$ cat src/rtl/obstacle_if.sv
// Obstacle manager bus: game controls in, obstacle slot state out.
// master drives the controls, slave is the obstacle manager.
interface obstacle_if #(
    parameter int N_SLOTS = 4,
    parameter int X_W     = 10
);
    logic                     frame_tick;
    logic                     start;
    logic                     halt;
    logic [3:0]               speed;
    logic                     collision;
    logic [N_SLOTS*X_W-1:0]   obs_x;
    logic [N_SLOTS-1:0]       obs_type;
    logic [N_SLOTS-1:0]       obs_valid;
    logic                     game_over;
    logic                     running;
    logic [15:0]              score;

    modport master (
        output frame_tick, start, halt, speed, collision,
        input  obs_x, obs_type, obs_valid, game_over, running, score
    );

    modport slave (
        input  frame_tick, start, halt, speed, collision,
        output obs_x, obs_type, obs_valid, game_over, running, score
    );
endinterface

$ cat src/rtl/obstacle_manager.sv
// Obstacle slot manager: scrolls, expires and spawns obstacles,
// tracks score and the IDLE/RUN/OVER game state.
module obstacle_manager #(
    parameter int          N_SLOTS   = 4,
    parameter int          X_W       = 10,
    parameter int          SCREEN_W  = 640,
    parameter int          MIN_GAP   = 160,
    parameter logic [15:0] LFSR_SEED = 16'hACE1
) (
    input logic       clk,
    input logic       rst_n,
    obstacle_if.slave bus
);
    typedef enum logic [1:0] {IDLE, RUN, OVER} state_t;

    localparam int             GW      = X_W + 1;
    localparam logic [X_W-1:0] SPAWN_X = X_W'(SCREEN_W - 1);

    state_t state_q, state_d;

    logic [N_SLOTS-1:0][X_W-1:0] x_q, x_d;
    logic [N_SLOTS-1:0]          t_q, t_d;
    logic [N_SLOTS-1:0]          v_q, v_d;
    logic [15:0]                 score_q, score_d;
    logic [GW-1:0]               gap_q, gap_d;
    logic [15:0]                 lfsr_q;
    logic                        run_q, over_q;

    logic          advance, restart, found;
    logic [3:0]    freed;
    logic [GW:0]   gap_sum;
    logic [GW-1:0] gap_sat;
    logic [16:0]   score_sum;
    logic [31:0]   thr;
    logic          lfsr_fb;

    assign advance = (state_q == RUN) && bus.frame_tick
                     && !bus.halt && !bus.collision;
    assign restart = (state_q != RUN) && bus.start;
    assign thr     = 32'(MIN_GAP) + {24'b0, lfsr_q[5:0], 2'b00};
    assign lfsr_fb = lfsr_q[15] ^ lfsr_q[13] ^ lfsr_q[12] ^ lfsr_q[10];

    // next game state: start is only honoured outside RUN
    always_comb begin
        state_d = state_q;
        unique case (state_q)
            IDLE:    if (bus.start) state_d = RUN;
            RUN:     if (bus.collision) state_d = OVER;
            OVER:    if (bus.start) state_d = RUN;
            default: state_d = IDLE;
        endcase
    end

    // slot motion, expiry scoring and single lowest-free-slot spawn
    always_comb begin
        x_d       = x_q;
        t_d       = t_q;
        v_d       = v_q;
        score_d   = score_q;
        gap_d     = gap_q;
        freed     = '0;
        found     = 1'b0;
        score_sum = '0;
        gap_sum   = {1'b0, gap_q} + (GW+1)'(bus.speed);
        gap_sat   = gap_sum[GW] ? '1 : gap_sum[GW-1:0];
        if (restart) begin
            x_d     = '0;
            t_d     = '0;
            v_d     = '0;
            score_d = '0;
            gap_d   = '0;
        end else if (advance) begin
            for (int i = 0; i < N_SLOTS; i++) begin
                if (v_q[i]) begin
                    if (x_q[i] >= X_W'(bus.speed)) begin
                        x_d[i] = x_q[i] - X_W'(bus.speed);
                    end else begin
                        x_d[i] = '0;
                        v_d[i] = 1'b0;
                        freed  = freed + 4'd1;
                    end
                end
            end
            score_sum = {1'b0, score_q} + {13'b0, freed};
            score_d   = score_sum[16] ? 16'hFFFF : score_sum[15:0];
            gap_d     = gap_sat;
            if (32'(gap_sat) >= thr) begin
                for (int i = 0; i < N_SLOTS; i++) begin
                    if (!found && !v_d[i]) begin
                        x_d[i] = SPAWN_X;
                        t_d[i] = lfsr_q[0];
                        v_d[i] = 1'b1;
                        found  = 1'b1;
                    end
                end
            end
            if (found) gap_d = '0;
        end
    end

    // game state register
    always_ff @(posedge clk or negedge rst_n) begin
        if (!rst_n) state_q <= IDLE;
        else        state_q <= state_d;
    end

    // datapath, free-running LFSR and registered status flags
    always_ff @(posedge clk or negedge rst_n) begin
        if (!rst_n) begin
            x_q     <= '0;
            t_q     <= '0;
            v_q     <= '0;
            score_q <= '0;
            gap_q   <= '0;
            lfsr_q  <= LFSR_SEED;
            run_q   <= 1'b0;
            over_q  <= 1'b0;
        end else begin
            x_q     <= x_d;
            t_q     <= t_d;
            v_q     <= v_d;
            score_q <= score_d;
            gap_q   <= gap_d;
            lfsr_q  <= {lfsr_q[14:0], lfsr_fb};
            run_q   <= (state_d == RUN);
            over_q  <= (state_d == OVER);
        end
    end

    assign bus.obs_x     = x_q;
    assign bus.obs_type  = t_q;
    assign bus.obs_valid = v_q;
    assign bus.score     = score_q;
    assign bus.running   = run_q;
    assign bus.game_over = over_q;
endmodule

$ cat src/flat_wrapper.sv
// flat-port wrapper written by rule: the top's interface ports become plain ports
module obstacle_manager_flat 
#(
    parameter int          N_SLOTS   = 4,
    parameter int          X_W       = 10,
    parameter int          SCREEN_W  = 640,
    parameter int          MIN_GAP   = 160,
    parameter logic [15:0] LFSR_SEED = 16'hACE1
)
  (clk, rst_n, bus_frame_tick, bus_start, bus_halt, bus_speed, bus_collision, bus_obs_x, bus_obs_type, bus_obs_valid, bus_game_over, bus_running, bus_score);
  obstacle_if #(.N_SLOTS(N_SLOTS), .X_W(X_W)) bus_i ();
  input logic clk;
  input logic rst_n;
  input wire logic [$bits(bus_i.frame_tick)-1:0] bus_frame_tick;
  input wire logic [$bits(bus_i.start)-1:0] bus_start;
  input wire logic [$bits(bus_i.halt)-1:0] bus_halt;
  input wire logic [$bits(bus_i.speed)-1:0] bus_speed;
  input wire logic [$bits(bus_i.collision)-1:0] bus_collision;
  output wire logic [$bits(bus_i.obs_x)-1:0] bus_obs_x;
  output wire logic [$bits(bus_i.obs_type)-1:0] bus_obs_type;
  output wire logic [$bits(bus_i.obs_valid)-1:0] bus_obs_valid;
  output wire logic [$bits(bus_i.game_over)-1:0] bus_game_over;
  output wire logic [$bits(bus_i.running)-1:0] bus_running;
  output wire logic [$bits(bus_i.score)-1:0] bus_score;
  assign bus_i.frame_tick = bus_frame_tick;
  assign bus_i.start = bus_start;
  assign bus_i.halt = bus_halt;
  assign bus_i.speed = bus_speed;
  assign bus_i.collision = bus_collision;
  assign bus_obs_x = bus_i.obs_x;
  assign bus_obs_type = bus_i.obs_type;
  assign bus_obs_valid = bus_i.obs_valid;
  assign bus_game_over = bus_i.game_over;
  assign bus_running = bus_i.running;
  assign bus_score = bus_i.score;
  obstacle_manager #(.N_SLOTS(N_SLOTS), .X_W(X_W), .SCREEN_W(SCREEN_W), .MIN_GAP(MIN_GAP), .LFSR_SEED(LFSR_SEED)) u_core (.clk(clk), .rst_n(rst_n), .bus(bus_i));
endmodule
$ cat config.mk
export PLATFORM = asap7
export DESIGN_NAME = obstacle_manager_flat
export DESIGN_NICKNAME = d
export VERILOG_FILES = /design/src/rtl/obstacle_if.sv /design/src/rtl/obstacle_manager.sv /design/src/flat_wrapper.sv
export SDC_FILE = /design/constraint.sdc
export NUM_CORES = 1
export LEC_CHECK = 0
export BUFFER_PORTS_ARGS = -buffer_cell BUFx2_ASAP7_75t_R
export CORE_AREA = 1 1 13.9 14.1
export CORNER = BC
export CTS_CLUSTER_DIAMETER = 15
export DETAILED_ROUTE_END_ITERATION = 7
export DIE_AREA = 0 0 14.9 15.1
export GPL_ROUTABILITY_DRIVEN = 0
export PLACE_DENSITY_LB_ADDON = 0.2
export SLEW_MARGIN = 20
export SYNTH_ARGS = -nofsm -noshare
export SYNTH_HDL_FRONTEND = slang
export SYNTH_SLANG_ARGS = --single-unit
$ cat constraint.sdc
# times in ps, capacitances in fF
create_clock -name clk -period 720 [get_ports clk]
set_input_delay 72 -clock clk [delete_from_list [all_inputs] [get_ports clk]]
set_output_delay 72 -clock clk [all_outputs]
set_load 3 [all_outputs]
$ cat asap7_excerpts/config.mk
# Some lines of asap7/config.mk
# The design's config.mk overrides what is set with ?=.
export DONT_USE_CELLS          = *x1p*_ASAP7* *xp*_ASAP7*
export DONT_USE_CELLS          += SDF* ICG*
export IO_PLACER_H             ?= M4
export IO_PLACER_V             ?= M5
export PLACE_DENSITY ?= 0.60
export MIN_ROUTING_LAYER       ?= M2
export MIN_CLK_ROUTING_LAYER   ?= M4
export MAX_ROUTING_LAYER       ?= M7
$ cat asap7_excerpts/tech.lef
# Some lines of asap7/lef/asap7_tech_1x_201209.lef
LAYER M2
  TYPE ROUTING ;
  DIRECTION HORIZONTAL ;
  WIDTH 0.018 ;
  PITCH 0.045 0.036 ;
END M2
LAYER M3
  TYPE ROUTING ;
  DIRECTION VERTICAL ;
  PITCH 0.036 ;
  WIDTH 0.018 ;
END M3
LAYER M4
  TYPE ROUTING ;
  DIRECTION HORIZONTAL ;
  PITCH 0.048 ;
  WIDTH 0.024 ;
END M4
LAYER M5
  TYPE ROUTING ;
  DIRECTION VERTICAL ;
  PITCH 0.048 ;
  WIDTH 0.024 ;
END M5
LAYER M6
  TYPE ROUTING ;
  DIRECTION HORIZONTAL ;
  PITCH 0.064 ;
  WIDTH 0.032 ;
END M6
LAYER M7
  TYPE ROUTING ;
  DIRECTION VERTICAL ;
  PITCH 0.064 ;
  WIDTH 0.032 ;
  TYPE ROUTING ;
  DIRECTION VERTICAL ;
END M7
# Some lines of asap7/lef/asap7sc7p5t_28_R_1x_220121a.lef
SITE asap7sc7p5t
  CLASS CORE ;
  SIZE 0.054 BY 0.270 ;
END asap7sc7p5t
$ cat asap7_excerpts/setRC.tcl
# Some lines of asap7/setRC.tcl
# Resistance in kohm and capacitance in fF, per um of wire. Final timing uses extracted values instead.
set_layer_rc -layer M2 -resistance 4.62311E-02 -capacitance 1.84542E-01
set_layer_rc -layer M3 -resistance 3.63251E-02 -capacitance 1.53955E-01
set_layer_rc -layer M4 -resistance 2.03083E-02 -capacitance 1.89434E-01
set_layer_rc -layer M5 -resistance 1.93005E-02 -capacitance 1.71593E-01
set_layer_rc -layer M6 -resistance 1.18619E-02 -capacitance 1.76146E-01
set_layer_rc -layer M7 -resistance 1.25311E-02 -capacitance 1.47030E-01
set_wire_rc -signal -resistance 3.23151E-02 -capacitance 1.73323E-01
set_wire_rc -clock -resistance 5.13971E-02 -capacitance 1.44549E-01
$ cat asap7_excerpts/cells.lib
/* Excerpt of the cell library that the flow read, with its values unchanged. It holds, for a
   selection of cell families, the type with the most total area after synthesis (run 1). It also
   covers part of the worst setup path after layout (run 1). Delay tables are given for some arcs of
   that path, cut to the rows and columns near its slews and loads. Where several tables fit an
   arc's edges, the slowest sets its delay; tables that set no delay on this path are left out. The
   other tables are samples, cut to their first index points. All files have the units and
   conditions of the first. Everything else is left out. */
/* asap7/lib/NLDM/asap7sc7p5t_AO_RVT_FF_nldm_211120.lib.gz */
library (asap7sc7p5t_AO_RVT_FF_nldm_211120) {
  delay_model : table_lookup;
  capacitive_load_unit (1,ff);
  leakage_power_unit : "1pW";
  time_unit : "1ps";
  voltage_unit : "1V";
  nom_temperature : 0;
  nom_voltage : 0.77;
  operating_conditions (PVT_0P77V_0C) {
    process : 1;
    temperature : 0;
    voltage : 0.77;
  }
  lu_table_template (delay_template_7x7_x1) {
    variable_1 : input_net_transition;
    variable_2 : total_output_net_capacitance;
  }
  cell (AO21x1_ASAP7_75t_R) {
    area : 0.08748;
    leakage_power () {
      value : 82.0151;
    }
    pin (Y) {
      direction : output;
      function : "(A1 * A2) + (B)";
    }
    pin (A1) {
      direction : input;
      capacitance : 0.620008;
    }
    pin (A2) {
      direction : input;
      capacitance : 0.634173;
    }
    pin (B) {
      direction : input;
      capacitance : 0.634463;
    }
  }
  cell (AOI22x1_ASAP7_75t_R) {
    area : 0.1458;
    pin (Y) {
      direction : output;
      function : "(!A1 * !B1) + (!A1 * !B2) + (!A2 * !B1) + (!A2 * !B2)";
      timing () {
        related_pin : "B2";
        timing_sense : negative_unate;
        timing_type : combinational;
        when : "(!A1 * !A2 * B1)";
        cell_fall (delay_template_7x7_x1) {
          index_1 ("40, 80");
          index_2 ("0.72, 1.44");
          values ( \
            "14.164, 16.5837", \
            "17.8782, 20.981" \
          );
        }
      }
    }
    pin (A1) {
      direction : input;
      capacitance : 1.19891;
    }
    pin (A2) {
      direction : input;
      capacitance : 1.33496;
    }
    pin (B1) {
      direction : input;
      capacitance : 1.10319;
    }
    pin (B2) {
      direction : input;
      capacitance : 1.24856;
    }
  }
}
/* asap7/lib/NLDM/asap7sc7p5t_INVBUF_RVT_FF_nldm_220122.lib.gz */
library (asap7sc7p5t_INVBUF_RVT_FF_nldm_211120) {
  lu_table_template (delay_template_7x7_x1) {
    variable_1 : input_net_transition;
    variable_2 : total_output_net_capacitance;
  }
  cell (BUFx2_ASAP7_75t_R) {
    area : 0.0729;
    pin (Y) {
      direction : output;
      function : "A";
      timing () {
        related_pin : "A";
        timing_sense : positive_unate;
        timing_type : combinational;
        cell_rise (delay_template_7x7_x1) {
          index_1 ("5, 10");
          index_2 ("2.88, 5.76");
          values ( \
            "15.1458, 19.2469", \
            "16.6819, 20.7855" \
          );
        }
      }
    }
    pin (A) {
      direction : input;
      capacitance : 0.577042;
    }
  }
  cell (INVx1_ASAP7_75t_R) {
    area : 0.04374;
    leakage_power () {
      value : 32.6162;
    }
    pin (Y) {
      direction : output;
      function : "!A";
      timing () {
        related_pin : "A";
        timing_sense : negative_unate;
        timing_type : combinational;
        cell_fall (delay_template_7x7_x1) {
          index_1 ("5, 10, 20, 40, 80");
          index_2 ("0.72, 1.44, 2.88, 5.76, 11.52, 23.04, 46.08");
          values ( \
            "4.69356, 6.37879, 9.72935, 16.3992, 29.7051, 56.2699, 109.458", \
            "5.91043, 7.93671, 11.3697, 17.9746, 31.2557, 57.8164, 110.967", \
            "7.4414, 10.1602, 14.3589, 21.2492, 34.4354, 61.0358, 114.182", \
            "9.35102, 13.0167, 18.6943, 27.2499, 40.9069, 67.4718, 120.526", \
            "11.6061, 16.525, 24.021, 35.6269, 53.035, 80.1167, 133.667" \
          );
        }
      }
    }
    pin (A) {
      direction : input;
      capacitance : 0.683716;
    }
  }
}
/* asap7/lib/NLDM/asap7sc7p5t_OA_RVT_FF_nldm_211120.lib.gz */
library (asap7sc7p5t_OA_RVT_FF_nldm_211120) {
  cell (OAI21x1_ASAP7_75t_R) {
    area : 0.11664;
    leakage_power () {
      value : 91.5746;
    }
    pin (Y) {
      direction : output;
      function : "(!A1 * !A2) + (!B)";
    }
    pin (A1) {
      direction : input;
      capacitance : 1.23921;
    }
    pin (A2) {
      direction : input;
      capacitance : 1.07892;
    }
    pin (B) {
      direction : input;
      capacitance : 1.37889;
    }
  }
}
/* asap7/lib/NLDM/asap7sc7p5t_SIMPLE_RVT_FF_nldm_211120.lib.gz */
library (asap7sc7p5t_SIMPLE_RVT_FF_nldm_250407) {
  lu_table_template (delay_template_7x7) {
    variable_1 : input_net_transition;
    variable_2 : total_output_net_capacitance;
  }
  cell (NAND2x2_ASAP7_75t_R) {
    area : 0.1458;
    pin (Y) {
      direction : output;
      function : "(!A) + (!B)";
      timing () {
        related_pin : "B";
        timing_sense : negative_unate;
        timing_type : combinational;
        cell_rise (delay_template_7x7) {
          index_1 ("20, 40");
          index_2 ("5.76, 11.52");
          values ( \
            "17.418, 25.23", \
            "22.9483, 32.1045" \
          );
        }
      }
    }
    pin (A) {
      direction : input;
      capacitance : 2.09909;
    }
    pin (B) {
      direction : input;
      capacitance : 2.22176;
    }
  }
}
/* asap7/lib/NLDM/asap7sc7p5t_SEQ_RVT_FF_nldm_220123.lib */
library (asap7sc7p5t_SEQ_RVT_FF_nldm_220123) {
  power_lut_template (passive_power_template_7x1) {
    variable_1 : input_transition_time;
  }
  cell (DFFASRHQNx1_ASAP7_75t_R) {
    area : 0.37908;
    leakage_power () {
      value : 190.671;
    }
    pin (QN) {
      direction : output;
      function : "IQN";
    }
    pin (CLK) {
      direction : input;
      capacitance : 0.503152;
      internal_power () {
        when : "(!D * !RESETN * !SETN * !QN)";
        rise_power (passive_power_template_7x1) {
          index_1 ("5, 10, 20");
          values ( \
            "0.3345, 0.32966, 0.324972" \
          );
        }
      }
    }
    pin (D) {
      direction : input;
      capacitance : 0.623429;
    }
    pin (RESETN) {
      direction : input;
      capacitance : 0.802909;
    }
    pin (SETN) {
      direction : input;
      capacitance : 1.16446;
    }
    ff (IQN,IQNN) {
      clear : "!SETN";
      clocked_on : "CLK";
      next_state : "!D";
      preset : "!RESETN";
    }
  }
}
### Use of the excerpt's cells after synthesis (run 1)

Instances and area
* DFFASRHQNx1: count 93, area 35.254 µm²
* INVx1: count 119, area 5.205 µm²
* AO21x1: count 42, area 3.674 µm²
* OAI21x1: count 29, area 3.383 µm²
* BUFx2: count 29, area 2.114 µm²
* AOI22x1: count 2, area 0.292 µm²
* NAND2x2: count 1, area 0.146 µm²
* types not in the excerpt (40): count 416, area 47.400 µm²
* total: count 731, area 97.467 µm²

### Slew, load and delay along the final worst setup path (run 1)

With extracted wires. A load is pins plus wire; the timer also models wire resistance, so a delay can differ from the table's value at that load.

* path type: input to register
* arrival at the input port: 72.0 ps

Arcs
* BUFx2: pins A->Y, edges rise->rise, input wire delay 0.1 ps, slew at the input 0.3 ps, load 3.54 fF, arc delay 14.5 ps, arrival at the output 86.6 ps
* INVx1: pins A->Y, edges rise->fall, input wire delay 0.3 ps, slew at the input 13.9 ps, load 12.57 fF, arc delay 34.4 ps, arrival at the output 121.3 ps
* FAx1: pins B->CON, edges fall->rise, input wire delay 0.5 ps, slew at the input 67.4 ps, load 4.62 fF, arc delay 54.1 ps, arrival at the output 176.0 ps
* AOI22x1: pins B2->Y, edges rise->fall, input wire delay 0.2 ps, slew at the input 75.9 ps, load 0.56 fF, arc delay 16.8 ps, arrival at the output 193.1 ps
* AO221x1: pins B2->Y, edges fall->fall, input wire delay 0.0 ps, slew at the input 22.3 ps, load 5.99 fF, arc delay 38.8 ps, arrival at the output 231.8 ps
* OR4x2: pins D->Y, edges fall->fall, input wire delay 0.3 ps, slew at the input 35.5 ps, load 3.93 fF, arc delay 40.9 ps, arrival at the output 273.1 ps
* INVx1: pins A->Y, edges fall->rise, input wire delay 0.6 ps, slew at the input 19.6 ps, load 1.77 fF, arc delay 12.4 ps, arrival at the output 286.1 ps
* FAx1: pins CI->CON, edges rise->fall, input wire delay 0.1 ps, slew at the input 15.7 ps, load 4.28 fF, arc delay 28.8 ps, arrival at the output 315.0 ps
* FAx1: pins CON->SN, edges fall->rise, input wire delay 0.0 ps, slew at the input 49.7 ps, load 2.12 fF, arc delay 26.2 ps, arrival at the output 341.3 ps
* INVx1: pins A->Y, edges rise->fall, input wire delay 0.1 ps, slew at the input 48.5 ps, load 1.42 fF, arc delay 13.6 ps, arrival at the output 355.0 ps
* AND3x1: pins B->Y, edges fall->fall, input wire delay 0.1 ps, slew at the input 17.3 ps, load 3.63 fF, arc delay 21.6 ps, arrival at the output 376.6 ps
* NAND2x2: pins B->Y, edges fall->rise, input wire delay 0.3 ps, slew at the input 21.3 ps, load 6.17 fF, arc delay 18.2 ps, arrival at the output 395.1 ps
* AND3x1: pins B->Y, edges rise->rise, input wire delay 0.4 ps, slew at the input 28.3 ps, load 2.02 fF, arc delay 25.1 ps, arrival at the output 420.6 ps
* INVx1: pins A->Y, edges rise->fall, input wire delay 0.2 ps, slew at the input 17.2 ps, load 4.52 fF, arc delay 17.3 ps, arrival at the output 438.1 ps
* FAx1: pins CI->CON, edges fall->rise, input wire delay 0.2 ps, slew at the input 26.2 ps, load 0.77 fF, arc delay 19.8 ps, arrival at the output 458.1 ps
* INVx1: pins A->Y, edges rise->fall, input wire delay 0.0 ps, slew at the input 33.4 ps, load 1.32 fF, arc delay 11.5 ps, arrival at the output 469.6 ps
* MAJx2: pins B->Y, edges fall->fall, input wire delay 0.1 ps, slew at the input 14.2 ps, load 1.42 fF, arc delay 23.1 ps, arrival at the output 492.8 ps
* OR2x2: pins A->Y, edges fall->fall, input wire delay 0.1 ps, slew at the input 9.8 ps, load 4.58 fF, arc delay 22.4 ps, arrival at the output 515.3 ps
* OR4x1: pins D->Y, edges fall->fall, input wire delay 0.3 ps, slew at the input 16.6 ps, load 10.28 fF, arc delay 52.8 ps, arrival at the output 568.4 ps
* NAND2x1: pins B->Y, edges fall->rise, input wire delay 1.4 ps, slew at the input 60.7 ps, load 3.51 fF, arc delay 29.1 ps, arrival at the output 598.9 ps
* OR2x2: pins A->Y, edges rise->rise, input wire delay 0.2 ps, slew at the input 35.6 ps, load 1.34 fF, arc delay 21.9 ps, arrival at the output 621.0 ps
* OA211x2: pins A2->Y, edges rise->rise, input wire delay 0.1 ps, slew at the input 8.3 ps, load 0.68 fF, arc delay 18.2 ps, arrival at the output 639.2 ps

* arrival time: 639.3 ps
* required time: 755.4 ps
* setup slack: 116.1 ps

==> results of run 1 <==
==> cell usage in the layout, fill, tap and decap left out, drive strengths merged, types with 2 or more instances in the layout <==
cell type / synthesis / layout
INV: 123 / 125
BUF: 41 / 94
DFFASRHQN: 93 / 93
TIEHI: 1 / 93
AO21: 43 / 43
NAND2: 38 / 38
OR3: 33 / 33
OA21: 31 / 31
OAI21: 29 / 29
AND2: 29 / 29
AND3: 29 / 29
NOR2: 23 / 23
OR2: 22 / 22
AO221: 19 / 19
OAI22: 17 / 17
OA211: 16 / 16
AOI21: 15 / 15
XNOR2: 15 / 15
AO32: 15 / 15
AO22: 14 / 14
FA: 12 / 12
OR4: 12 / 12
XOR2: 9 / 9
AND4: 8 / 8
MAJ: 8 / 8
AND5: 7 / 7
OA22: 6 / 6
OR5: 5 / 5
AO31: 4 / 4
NAND3: 3 / 3
AOI211: 2 / 2
NOR3: 2 / 2
AOI22: 2 / 2
OA31: 2 / 2
==> layer usage <==
metal | vias to the layer above | wire, um
M1 | 2705 | -
M2 | 4204 | 752
M3 | 697 | 1090
M4 | 58 | 278
M5 | 0 | 54
M6 | 0 | 0
M7 | - | 0
==> flip-flops by register name, summed over array words and instances, names as in the netlist <==
register              flops
u_core.bus.score         16
u_core.bus.obs_valid      4
u_core.bus.obs_x         40
u_core.bus.game_over      1
u_core.bus.running        1
u_core.lfsr_q            16
u_core.bus.obs_type       4
u_core.gap_q             11
==> final timing paths <==
path                                                  from  cells after the start  slack [ps]                              end
setup reg to reg           u_core.bus.obs_x[1]$_DFFE_PN0P_                     20         134  u_core.bus.score[9]$_DFFE_PN0P_
hold / removal                 u_core.lfsr_q[11]$_DFF_PN1_                      1          30      u_core.lfsr_q[12]$_DFF_PN0_
max in group asynchronous                            rst_n                      2         550      u_core.lfsr_q[13]$_DFF_PN1_
hold reg to reg                u_core.lfsr_q[11]$_DFF_PN1_                      1          30      u_core.lfsr_q[12]$_DFF_PN0_
setup / recovery                              bus_speed[1]                     21         116  u_core.bus.score[9]$_DFFE_PN0P_
min in group asynchronous                            rst_n                      1          52       u_core.lfsr_q[9]$_DFF_PN0_
==> report_power, final <==
group | leakage [nW] | switching, mW | internal, mW
Combinational | 48.0 | 0.0759 | 0.0463
Clock | 1.50 | 0.0663 | 0.0598
Sequential | 9.30 | 0.00793 | 0.117
==> critical path, stage by stage <==
cell     delay [ps]
BUFx2            14
INVx1            34
FAx1             54
AOI22x1          17
AO221x1          39
OR4x2            41
INVx1            12
FAx1             55
INVx1            14
AND3x1           22
NAND2x2          18
AND3x1           25
INVx1            17
FAx1             20
INVx1            11
MAJx2            23
OR2x2            22
OR4x1            53
NAND2x1          29
OR2x2            22
OA211x2          18
==> area by class of cell <==
cell class	count	area (um2)	area share [%]
Clock buffer	13	1.68	1.54
Clock inverter	2	0.175	0.161
Inverter	123	5.47	5.02
Multi-Input combinational cell	473	53.2	48.8
Sequential cell	93	35.3	32.4
Tap cell	96	2.80	2.57
Tie cell	93	4.07	3.73
Timing Repair Buffer	81	6.31	5.79
==> cells by family after synthesis <==
| kind of cell | count (synthesis) | synth area share, % |
|---|---|---|
| and+or+nand+nor | 211 | 20.1 |
| DFF | 93 | 36.2 |
| xor gates and xnor gates | 24 | 3.95 |
| other | 1 | 0.0449 |
| buffers and inverters | 164 | 9.18 |
| adders and majority gates | 20 | 3.59 |
| AOI/OAI and AO/OA | 218 | 26.9 |
==> through the flow <==
stage / power [mW] / utilization (%) / cells / hold WS, ps / area [um2]
3_5_place_dp: 0.249 / 64.1 / 957 / 31.3 / 107
5_1_grt: 0.385 / 65.4 / 974 / 30.4 / 109
4_1_cts: 0.373 / 65.2 / 972 / 30.1 / 109
2_1_floorplan: 0.229 / - / 823 / 30.8 / 101
3_3_place_gp: 0.247 / 64.0 / 956 / 31.0 / 107
6_report: 0.373 / 65.4 / 974 / 30.2 / 109
==> results_dict.tcl, run 1 <==
set metrics [dict create \
    outcome "finished, final reports clean" \
    clk_path_buf_depth 2 \
    overflow 0 \
    use_m2_pct 27.4 \
    synth_top_area_share_pct 36.2 \
    via_count 7664 \
    syn_area_per_cell_um2 0.133 \
    drt_wl_total_mm 2.18 \
    p_leak_nw 58.8 \
    grt_max_degree 54 \
    place_ws_ps 66.5 \
    cts_resized 0 \
    startpoint_type "input port" \
    cp-end-kind "flop" \
    worst-slew-pin-transition_ps 171 \
    grtUsagem3_pct 24.4 \
    m4_usage_pct 2.69 \
    cts_tree "built" \
    coreArea_um2 167 \
    ys_ff_latch 93 \
    cts_setup_buffers 0 \
    rsz0062_at_grt "no" \
    cts_root_buf "BUFx4" \
    chipWidth_um 14.9 \
    avgRoutedWirePerCell_um 2.23 \
    clock_latency_ps 50 \
    cts.sinks 93 \
    n_antenna_cell 0 \
    start_util_pct 58.5 \
    final_nets 896 \
    required_ps 755 \
    grt-busiest-layer "M2" \
    drc_errors 0 \
    p_per_area_nw_per_um2 3420 \
    area_growth_pct 11.8 \
    htreeDepth 3 \
    ctsHoldBuffers 0 \
    track_usage_pct 11.8 \
    max_slew_margin_pct 46.7 \
    asyncSetResetFlopFracSynth_pct 100 \
    worstPathArrival_ps 639 \
    cp_max_fo 8 \
    dr.pass1.iters 4 \
    fin_ws_ps 116 \
    synth.most_common_cell "INVx1" \
    fmax_ghz 1.66 \
    hpwl_mm 1.56 \
    dieArea_um2 225 \
    rows 48 \
    drive_above_1_share_pct 28.4 \
    ant_nets 0 \
    fillCellCount 842 \
    synth_ff_type "DFFASRHQNx1" \
    ys_seq_area_share_pct 36.2 \
    hold_path.class "flop to flop" \
    hold_viol_final 0 \
    die_y_um 15.1 \
    path_clk_slew_ps 19 \
    period_share_pct 83.9 \
    grt_pass1_wl_mm 3.46 \
    final_max_slew_viol_count 0 \
    fin_setup_tns_ps 0 \
    drt_iter0_drc 213 \
    yosys.area.top_type "DFFASRHQNx1" \
    path_class "input port to flop" \
    port_buffers 75 \
    yosys_warnings 1 \
    max_cap_violations 0 \
    synth_cells 731 \
    io_pins 76 \
    finalClockSkew_ps 3.52 \
    finalSetupViolCount 0 \
    synthTopCellsByCount "119 x INVx1, 93 x DFFASRHQNx1, 42 x AO21x1" \
    ys_types 47 \
    cts_buffers 9 \
    ir_worst_vdd_mv 1.07 \
    grt_pass1_vias 6867 \
    synth_area_um2 97.5 \
    synth_area_leaders "DFFASRHQNx1 36%, INVx1 5.3%, AO21x1 3.8%" \
    via_per_inst 7.87 \
    fin_crit_ps 604 \
]
No activity file was read; power rests on OpenSTA's default activity.
==> run 2: changes to the inputs <==
CORE_AREA = 1 1 14.6 14.8   (was 1 1 13.9 14.1)
DIE_AREA = 0 0 15.6 15.8   (was 0 0 14.9 15.1)
clock period = 500 ps   (was 720 ps; I/O delays follow)
==> run 2 against run 1 <==
Effect of this change:
- clock skew up 0.54 ps
- final area rose by 1.6%
- highest routed layer unchanged
- register-to-register slack lost 120 ps
- largest power group is now combinational logic
==> results_dict.tcl, run 2 (same netlist as run 1, synthesis figures left out) <==
set metrics [dict create \
    finalSetupViolCount 0 \
    htreeDepth 3 \
    cts_resized 0 \
    final_common_cell "INVx1" \
    via_per_inst 7.73 \
    n_antenna_cell 0 \
    clk_path_buf_depth 2 \
    stdcell_area_um2 111 \
    grt_pass1_wl_mm 3.51 \
    via_count 7713 \
    port_buffers 75 \
    cp-end-kind "flop" \
    r2r_end "u_core.bus.score[8]$_DFFE_PN0P_" \
    hold_path.class "input port to flop" \
    final_max_slew_viol_count 0 \
    startpoint_type "flop" \
    rsz0062_at_grt "no" \
    die_y_um 15.8 \
    max_cap_violations 0 \
    fmax_ghz 2.05 \
    rows 50 \
    grt_max_degree 45 \
    grt_pass1_vias 6988 \
    reg2reg_from "u_core.bus.obs_x[10]$_DFFE_PN0P_" \
    period_share_pct 97.7 \
    p_leak_nw 60.7 \
    max_slew_margin_pct 40.8 \
    cts_root_buf "BUFx4" \
    r2r_slack_ps 11 \
    outcome "finished, final reports clean" \
    finalClockSkew_ps 4.06 \
    track_usage_pct 11.0 \
    hold_viol_final 0 \
    drive_above_1_share_pct 30.8 \
    hold_ws_ps 12.6 \
    final_cell_mix "115 x INVx1, 93 x DFFASRHQNx1, 93 x TIEHIx1" \
    fin_ws_ps 11.4 \
    placed_area_um2 109 \
    cts.sinks 93 \
    cts_tree "built" \
    ctsHoldBuffers 0 \
    hpwl_mm 1.67 \
    coreArea_um2 183 \
    area_growth_pct 13.6 \
    largest_reg_flops 40 \
    cp_max_fo 5 \
    switching_power_mw 0.223 \
    worstSetupEndpoint "u_core.bus.score[8]$_DFFE_PN0P_" \
    path_class "flop to flop" \
    ant_nets 0 \
    avgRoutedWirePerCell_um 2.25 \
    path_clk_slew_ps 23 \
    required_ps 538 \
    crit_start "u_core.bus.obs_x[10]$_DFFE_PN0P_" \
    overflow 0 \
    drt_wl_total_mm 2.25 \
    cts_setup_buffers 0 \
    drt_iter0_drc 248 \
    fillCellCount 962 \
    p_seq_share_pct 34.4 \
    place_ws_ps -3.26 \
    r2r_cells 20 \
    fin_setup_tns_ps 0 \
    swShare_pct 42.9 \
    p_per_area_nw_per_um2 4710 \
    start_util_pct 53.3 \
    m3WireLength_mm 1.14 \
    cts_buffers 9 \
    combPwrFrac_pct 35.0 \
    worstPathArrival_ps 526 \
    io_pins 76 \
    drc_errors 0 \
    clock_power_share_pct 30.5 \
    internal_power_mw 0.297 \
    chipWidth_um 15.6 \
    dr.pass1.iters 4 \
    worst-slew-pin-transition_ps 189 \
    clock_latency_ps 50 \
    dieArea_um2 246 \
    fin_crit_ps 489 \
    wl_m4_um 264 \
    m2_length_um 784 \
    final_nets 916 \
    ir_worst_vdd_mv 1.81 \
]
[run 2: cell count changes in the layout (fill, tap and decap cells not counted), sizes merged]
cell / change
INV: +3
BUF: +17
[run 2: routing by layer]
metal / vias up / share of wire (%) / track usage, %
M7: - / 0 / 0
M6: 0 / 0 / 0
M5: 0 / 2.7 / 2.75
M4: 65 / 12 / 2.75
M3: 575 / 51 / 23.2
M2: 4328 / 35 / 24.9
M1: 2745 / - / -
[run 2: power by group through the flow]
| stage | clock (mW) | combinational [mW] | sequential [mW] |
|---|---|---|---|
| floorplan | 0 | 0.149 | 0.182 |
| global placement | 0 | 0.179 | 0.184 |
| detailed placement | 0 | 0.181 | 0.185 |
| CTS | 0.161 | 0.181 | 0.179 |
| global route | 0.169 | 0.189 | 0.180 |
| finish | 0.159 | 0.182 | 0.179 |
[run 2: cell type report]
cell class	count	area [um2]	area share, %
Multi-Input combinational cell	473	53.6	48.4
Sequential cell	93	35.3	31.9
Timing Repair Buffer	101	7.80	7.05
Inverter	123	5.55	5.02
Tie cell	93	4.07	3.68
Tap cell	100	2.92	2.63
Clock buffer	10	1.09	0.988
Clock inverter	5	0.423	0.382
[run 2: critical path, stage by stage (launching register included)]
cell         delay [ps]
DFFASRHQNx1          56
NAND2x1              16
FAx1                 27
MAJx2                24
OAI21x1              10
OR4x1                30
INVx1                13
FAx1                 54
INVx1                15
AND3x4               24
NAND2x2              12
AND3x4               24
INVx4                 8
FAx1                 17
INVx1                 9
MAJx2                21
OR2x2                18
OR4x1                39
NAND2x2              19
OR2x2                21
AND3x1               18
[run 2: stage by stage]
step,power (mW),util [%],cells
2_1_floorplan,0.331,-,823
3_3_place_gp,0.363,59.6,982
3_5_place_dp,0.365,59.6,982
4_1_cts,0.521,60.4,997
5_1_grt,0.538,60.5,998
6_report,0.521,60.5,998
[run 2: how the worst min path moves through the flow]
stage                                           start                              to  slack (ps)  depth (start not counted)
after floorplan                                 rst_n      u_core.lfsr_q[0]$_DFF_PN1_          24                          0
after global placement    u_core.lfsr_q[14]$_DFF_PN0_     u_core.lfsr_q[15]$_DFF_PN1_          31                          1
after detailed placement   u_core.lfsr_q[6]$_DFF_PN1_      u_core.lfsr_q[7]$_DFF_PN1_          31                          1
after CTS                               bus_collision  u_core.bus.game_over$_DFF_PN0_          12                          3
after global routing                    bus_collision  u_core.bus.game_over$_DFF_PN0_          10                          3
final                                   bus_collision  u_core.bus.game_over$_DFF_PN0_          13                          3
==> run 3: changes to the inputs <==
ABC_AREA = 1   (was unset)
CORE_AREA = 1 1 14.8 15   (was 1 1 14.6 14.8)
DIE_AREA = 0 0 15.8 16   (was 0 0 15.6 15.8)
==> run 3 against run 2 <==
Effect of this change:
- die area rose by 2.6%
- area after synthesis is 5.1% higher
- synthesized cell count is 4.8% higher
- sequential cell count unchanged
==> results_dict.tcl, run 3 <==
set metrics [dict create \
    outcome "finished, final reports clean" \
    ant_nets 0 \
    track_usage_pct 10.0 \
    fin_crit_ps 469 \
    p_seq_share_pct 35.2 \
    max_cap_violations 0 \
    path_delay_family "simple AND/OR/NAND/NOR gates" \
    cts_root_buf "BUFx4" \
    hpwl_mm 1.58 \
    clock_latency_ps 50 \
    drc_errors 0 \
    ys_ff_latch 93 \
    clk_path_buf_depth 2 \
    p_per_area_nw_per_um2 4140 \
    switching_power_mw 0.204 \
    yosys.area.top_type "DFFASRHQNx1" \
    worstPathArrival_ps 505 \
    die_y_um 16 \
    start_util_pct 54.0 \
    dr.pass1.iters 4 \
    synth_cells 766 \
    io_pins 76 \
    overflow 0 \
    clock_power_share_pct 33.3 \
    rsz0062_at_grt "no" \
    final_max_slew_viol_count 0 \
    cp-end-kind "flop" \
    p_leak_nw 64.9 \
    cts_tree "built" \
    via_per_inst 6.83 \
    fmax_ghz 2.13 \
    cts.sinks 93 \
    required_ps 536 \
    synth.most_common_cell "INVx1" \
    ctsHoldBuffers 0 \
    largest_reg_flops 40 \
    period_share_pct 93.9 \
    max_slew_margin_pct 45.0 \
    htreeDepth 3 \
    topRoutingLayerUsed "M5" \
    crit_buf_inv 3 \
    via_count 7149 \
    cp_max_fo 7 \
    cts_buffers 9 \
    ys_types 48 \
    synth_ff_type "DFFASRHQNx1" \
    yosys_warnings 1 \
    rows 51 \
    swShare_pct 42.6 \
    synth_area_um2 102 \
    synth_top_area_share_pct 34.4 \
    final_nets 962 \
    drive_above_1_share_pct 26.3 \
    grt_pass1_wl_mm 3.31 \
    m2_length_um 766 \
    multiInputGateArea_um2 58.2 \
    timing.critical_path.mode_cell "INVx1" \
    regArea_um2 35.3 \
    m3WireLength_mm 1.08 \
    startpoint_type "flop" \
    finalClockSkew_ps 3.90 \
    path_clk_slew_ps 21 \
    hold_viol_final 0 \
    hold_path.class "input port to flop" \
    cpPeakStageDelay_ps 55 \
    drt_iter0_drc 146 \
    worst-slew-pin-transition_ps 176 \
    path_cells "INVx1, NAND2x1, MAJx2, OAI21x1, NOR2x2, AND3x1, FAx1, INVx1, NAND3x2, NOR2x2, NOR2x1, INVx1, FAx1, AO21x1, AND3x1, AND2x2, NAND2x1, OA21x2, AO21x1, OAI21x1" \
    ys_seq_area_share_pct 34.4 \
    final_cell_mix "145 x INVx1, 93 x DFFASRHQNx1, 93 x TIEHIx1" \
    fillCellCount 1087 \
    ir_worst_vdd_mv 1.66 \
    combPwrFrac_pct 31.5 \
    grt_max_degree 53 \
    finalSetupViolCount 0 \
    wl_m4_um 152 \
    worst_path_max_delay_cell "DFFASRHQNx1" \
    internal_power_mw 0.275 \
    drt_wl_total_mm 2.04 \
    avgRoutedWirePerCell_um 1.95 \
    dieArea_um2 253 \
    area_growth_pct 13.2 \
    port_buffers 75 \
    grt_pass1_vias 6720 \
    synth_area_leaders "DFFASRHQNx1 34%, OAI21x1 7.4%, INVx1 6.3%" \
    final_common_cell "INVx1" \
    coreArea_um2 190 \
    fin_setup_tns_ps 0 \
    chipWidth_um 15.8 \
    final_util_pct 61.1 \
    path_class "flop to flop" \
    asyncSetResetFlopFracSynth_pct 100 \
    cts_resized 0 \
    syn_area_per_cell_um2 0.134 \
    n_antenna_cell 0 \
    synthTopCellsByCount "147 x INVx1, 93 x DFFASRHQNx1, 65 x OAI21x1" \
]
## run 3: changes by cell type after synthesis, sizes merged, moves of 17 or more
cell   previous run  this run
NOR2             23        62
OAI21            29        65
NAND2            38        72
OR3              33         1
INV             123       154
XOR2              9        32
BUF              41        21
OR2              22         3
AO221            19         1
AOI21            15        32
## run 3: logic make-up (layout without fill, tap and decap cells)
group	Yosys count	count (layout)	share of synthesized area, %
flops	93	93	34.4
simple gates	225	225	22.7
other cells	1	93	0.0427
xor+xnor	41	41	6.52
fa+ha+maj	16	16	2.90
compound gates	215	215	24.6
buf+inv	175	261	8.74
## run 3: layer usage
layer	global-route usage, %	up-vias
M3	21.5	350
M5	1.89	0
M1	-	2690
M2	22.7	4056
M6	0	0
M7	0	-
M4	2.53	53
## run 3: path summary, 6_finish.rpt
| kind | start | endpoint | slack [ps] | cells after the start |
|---|---|---|---|---|
| max reg2reg | u_core.bus.obs_x[2]$_DFFE_PN0P_ | u_core.bus.score[10]$_DFFE_PN0P_ | 31 | 20 |
| max | u_core.bus.obs_x[2]$_DFFE_PN0P_ | u_core.bus.score[10]$_DFFE_PN0P_ | 31 | 20 |
| min in group asynchronous | rst_n | u_core.bus.obs_x[11]$_DFFE_PN0P_ | 17 | 1 |
| min | bus_start | u_core.bus.running$_DFF_PN0_ | 12 | 2 |
| min reg2reg | u_core.lfsr_q[14]$_DFF_PN0_ | u_core.lfsr_q[15]$_DFF_PN1_ | 31 | 1 |
| max in group asynchronous | rst_n | u_core.bus.obs_x[36]$_DFFE_PN0P_ | 375 | 2 |
## run 3: layout make-up
class / instances / share of cell area (%)
Sequential cell: 93 / 30.4
Multi-Input combinational cell: 497 / 50.2
Tie cell: 93 / 3.51
Clock buffer: 12 / 1.12
Tap cell: 102 / 2.57
Timing Repair Buffer: 92 / 6.05
Clock inverter: 3 / 0.214
Inverter: 154 / 5.97
## run 3: power by group through the flow
stage	Combinational, mW	Clock, mW	Sequential [mW]
2_1_floorplan	0.128	0	0.173
3_3_place_gp	0.150	0	0.174
3_5_place_dp	0.150	0	0.174
4_1_cts	0.151	0.162	0.169
5_1_grt	0.157	0.170	0.169
6_report	0.151	0.160	0.169
## run 3: metrics by stage
stage | cells | power (mW) | cell area [um2] | hold WS, ps | setup slack, ps
floorplan | 858 | 0.301 | 106 | 24.2 | 6.43
global placement | 1026 | 0.324 | 114 | 31.1 | -14.1
detailed placement | 1026 | 0.324 | 114 | 31.4 | -21.5
CTS | 1042 | 0.482 | 116 | 10.9 | 19.4
global route | 1046 | 0.497 | 116 | 10.7 | 9.37
finish | 1046 | 0.480 | 116 | 12.2 | 30.5
## run 3: timing repair
item	in CTS	in global routing
setup endpoints to repair	4	2
pin swaps	1	1
setup buffers	1	4
hold endpoints to repair	0	0
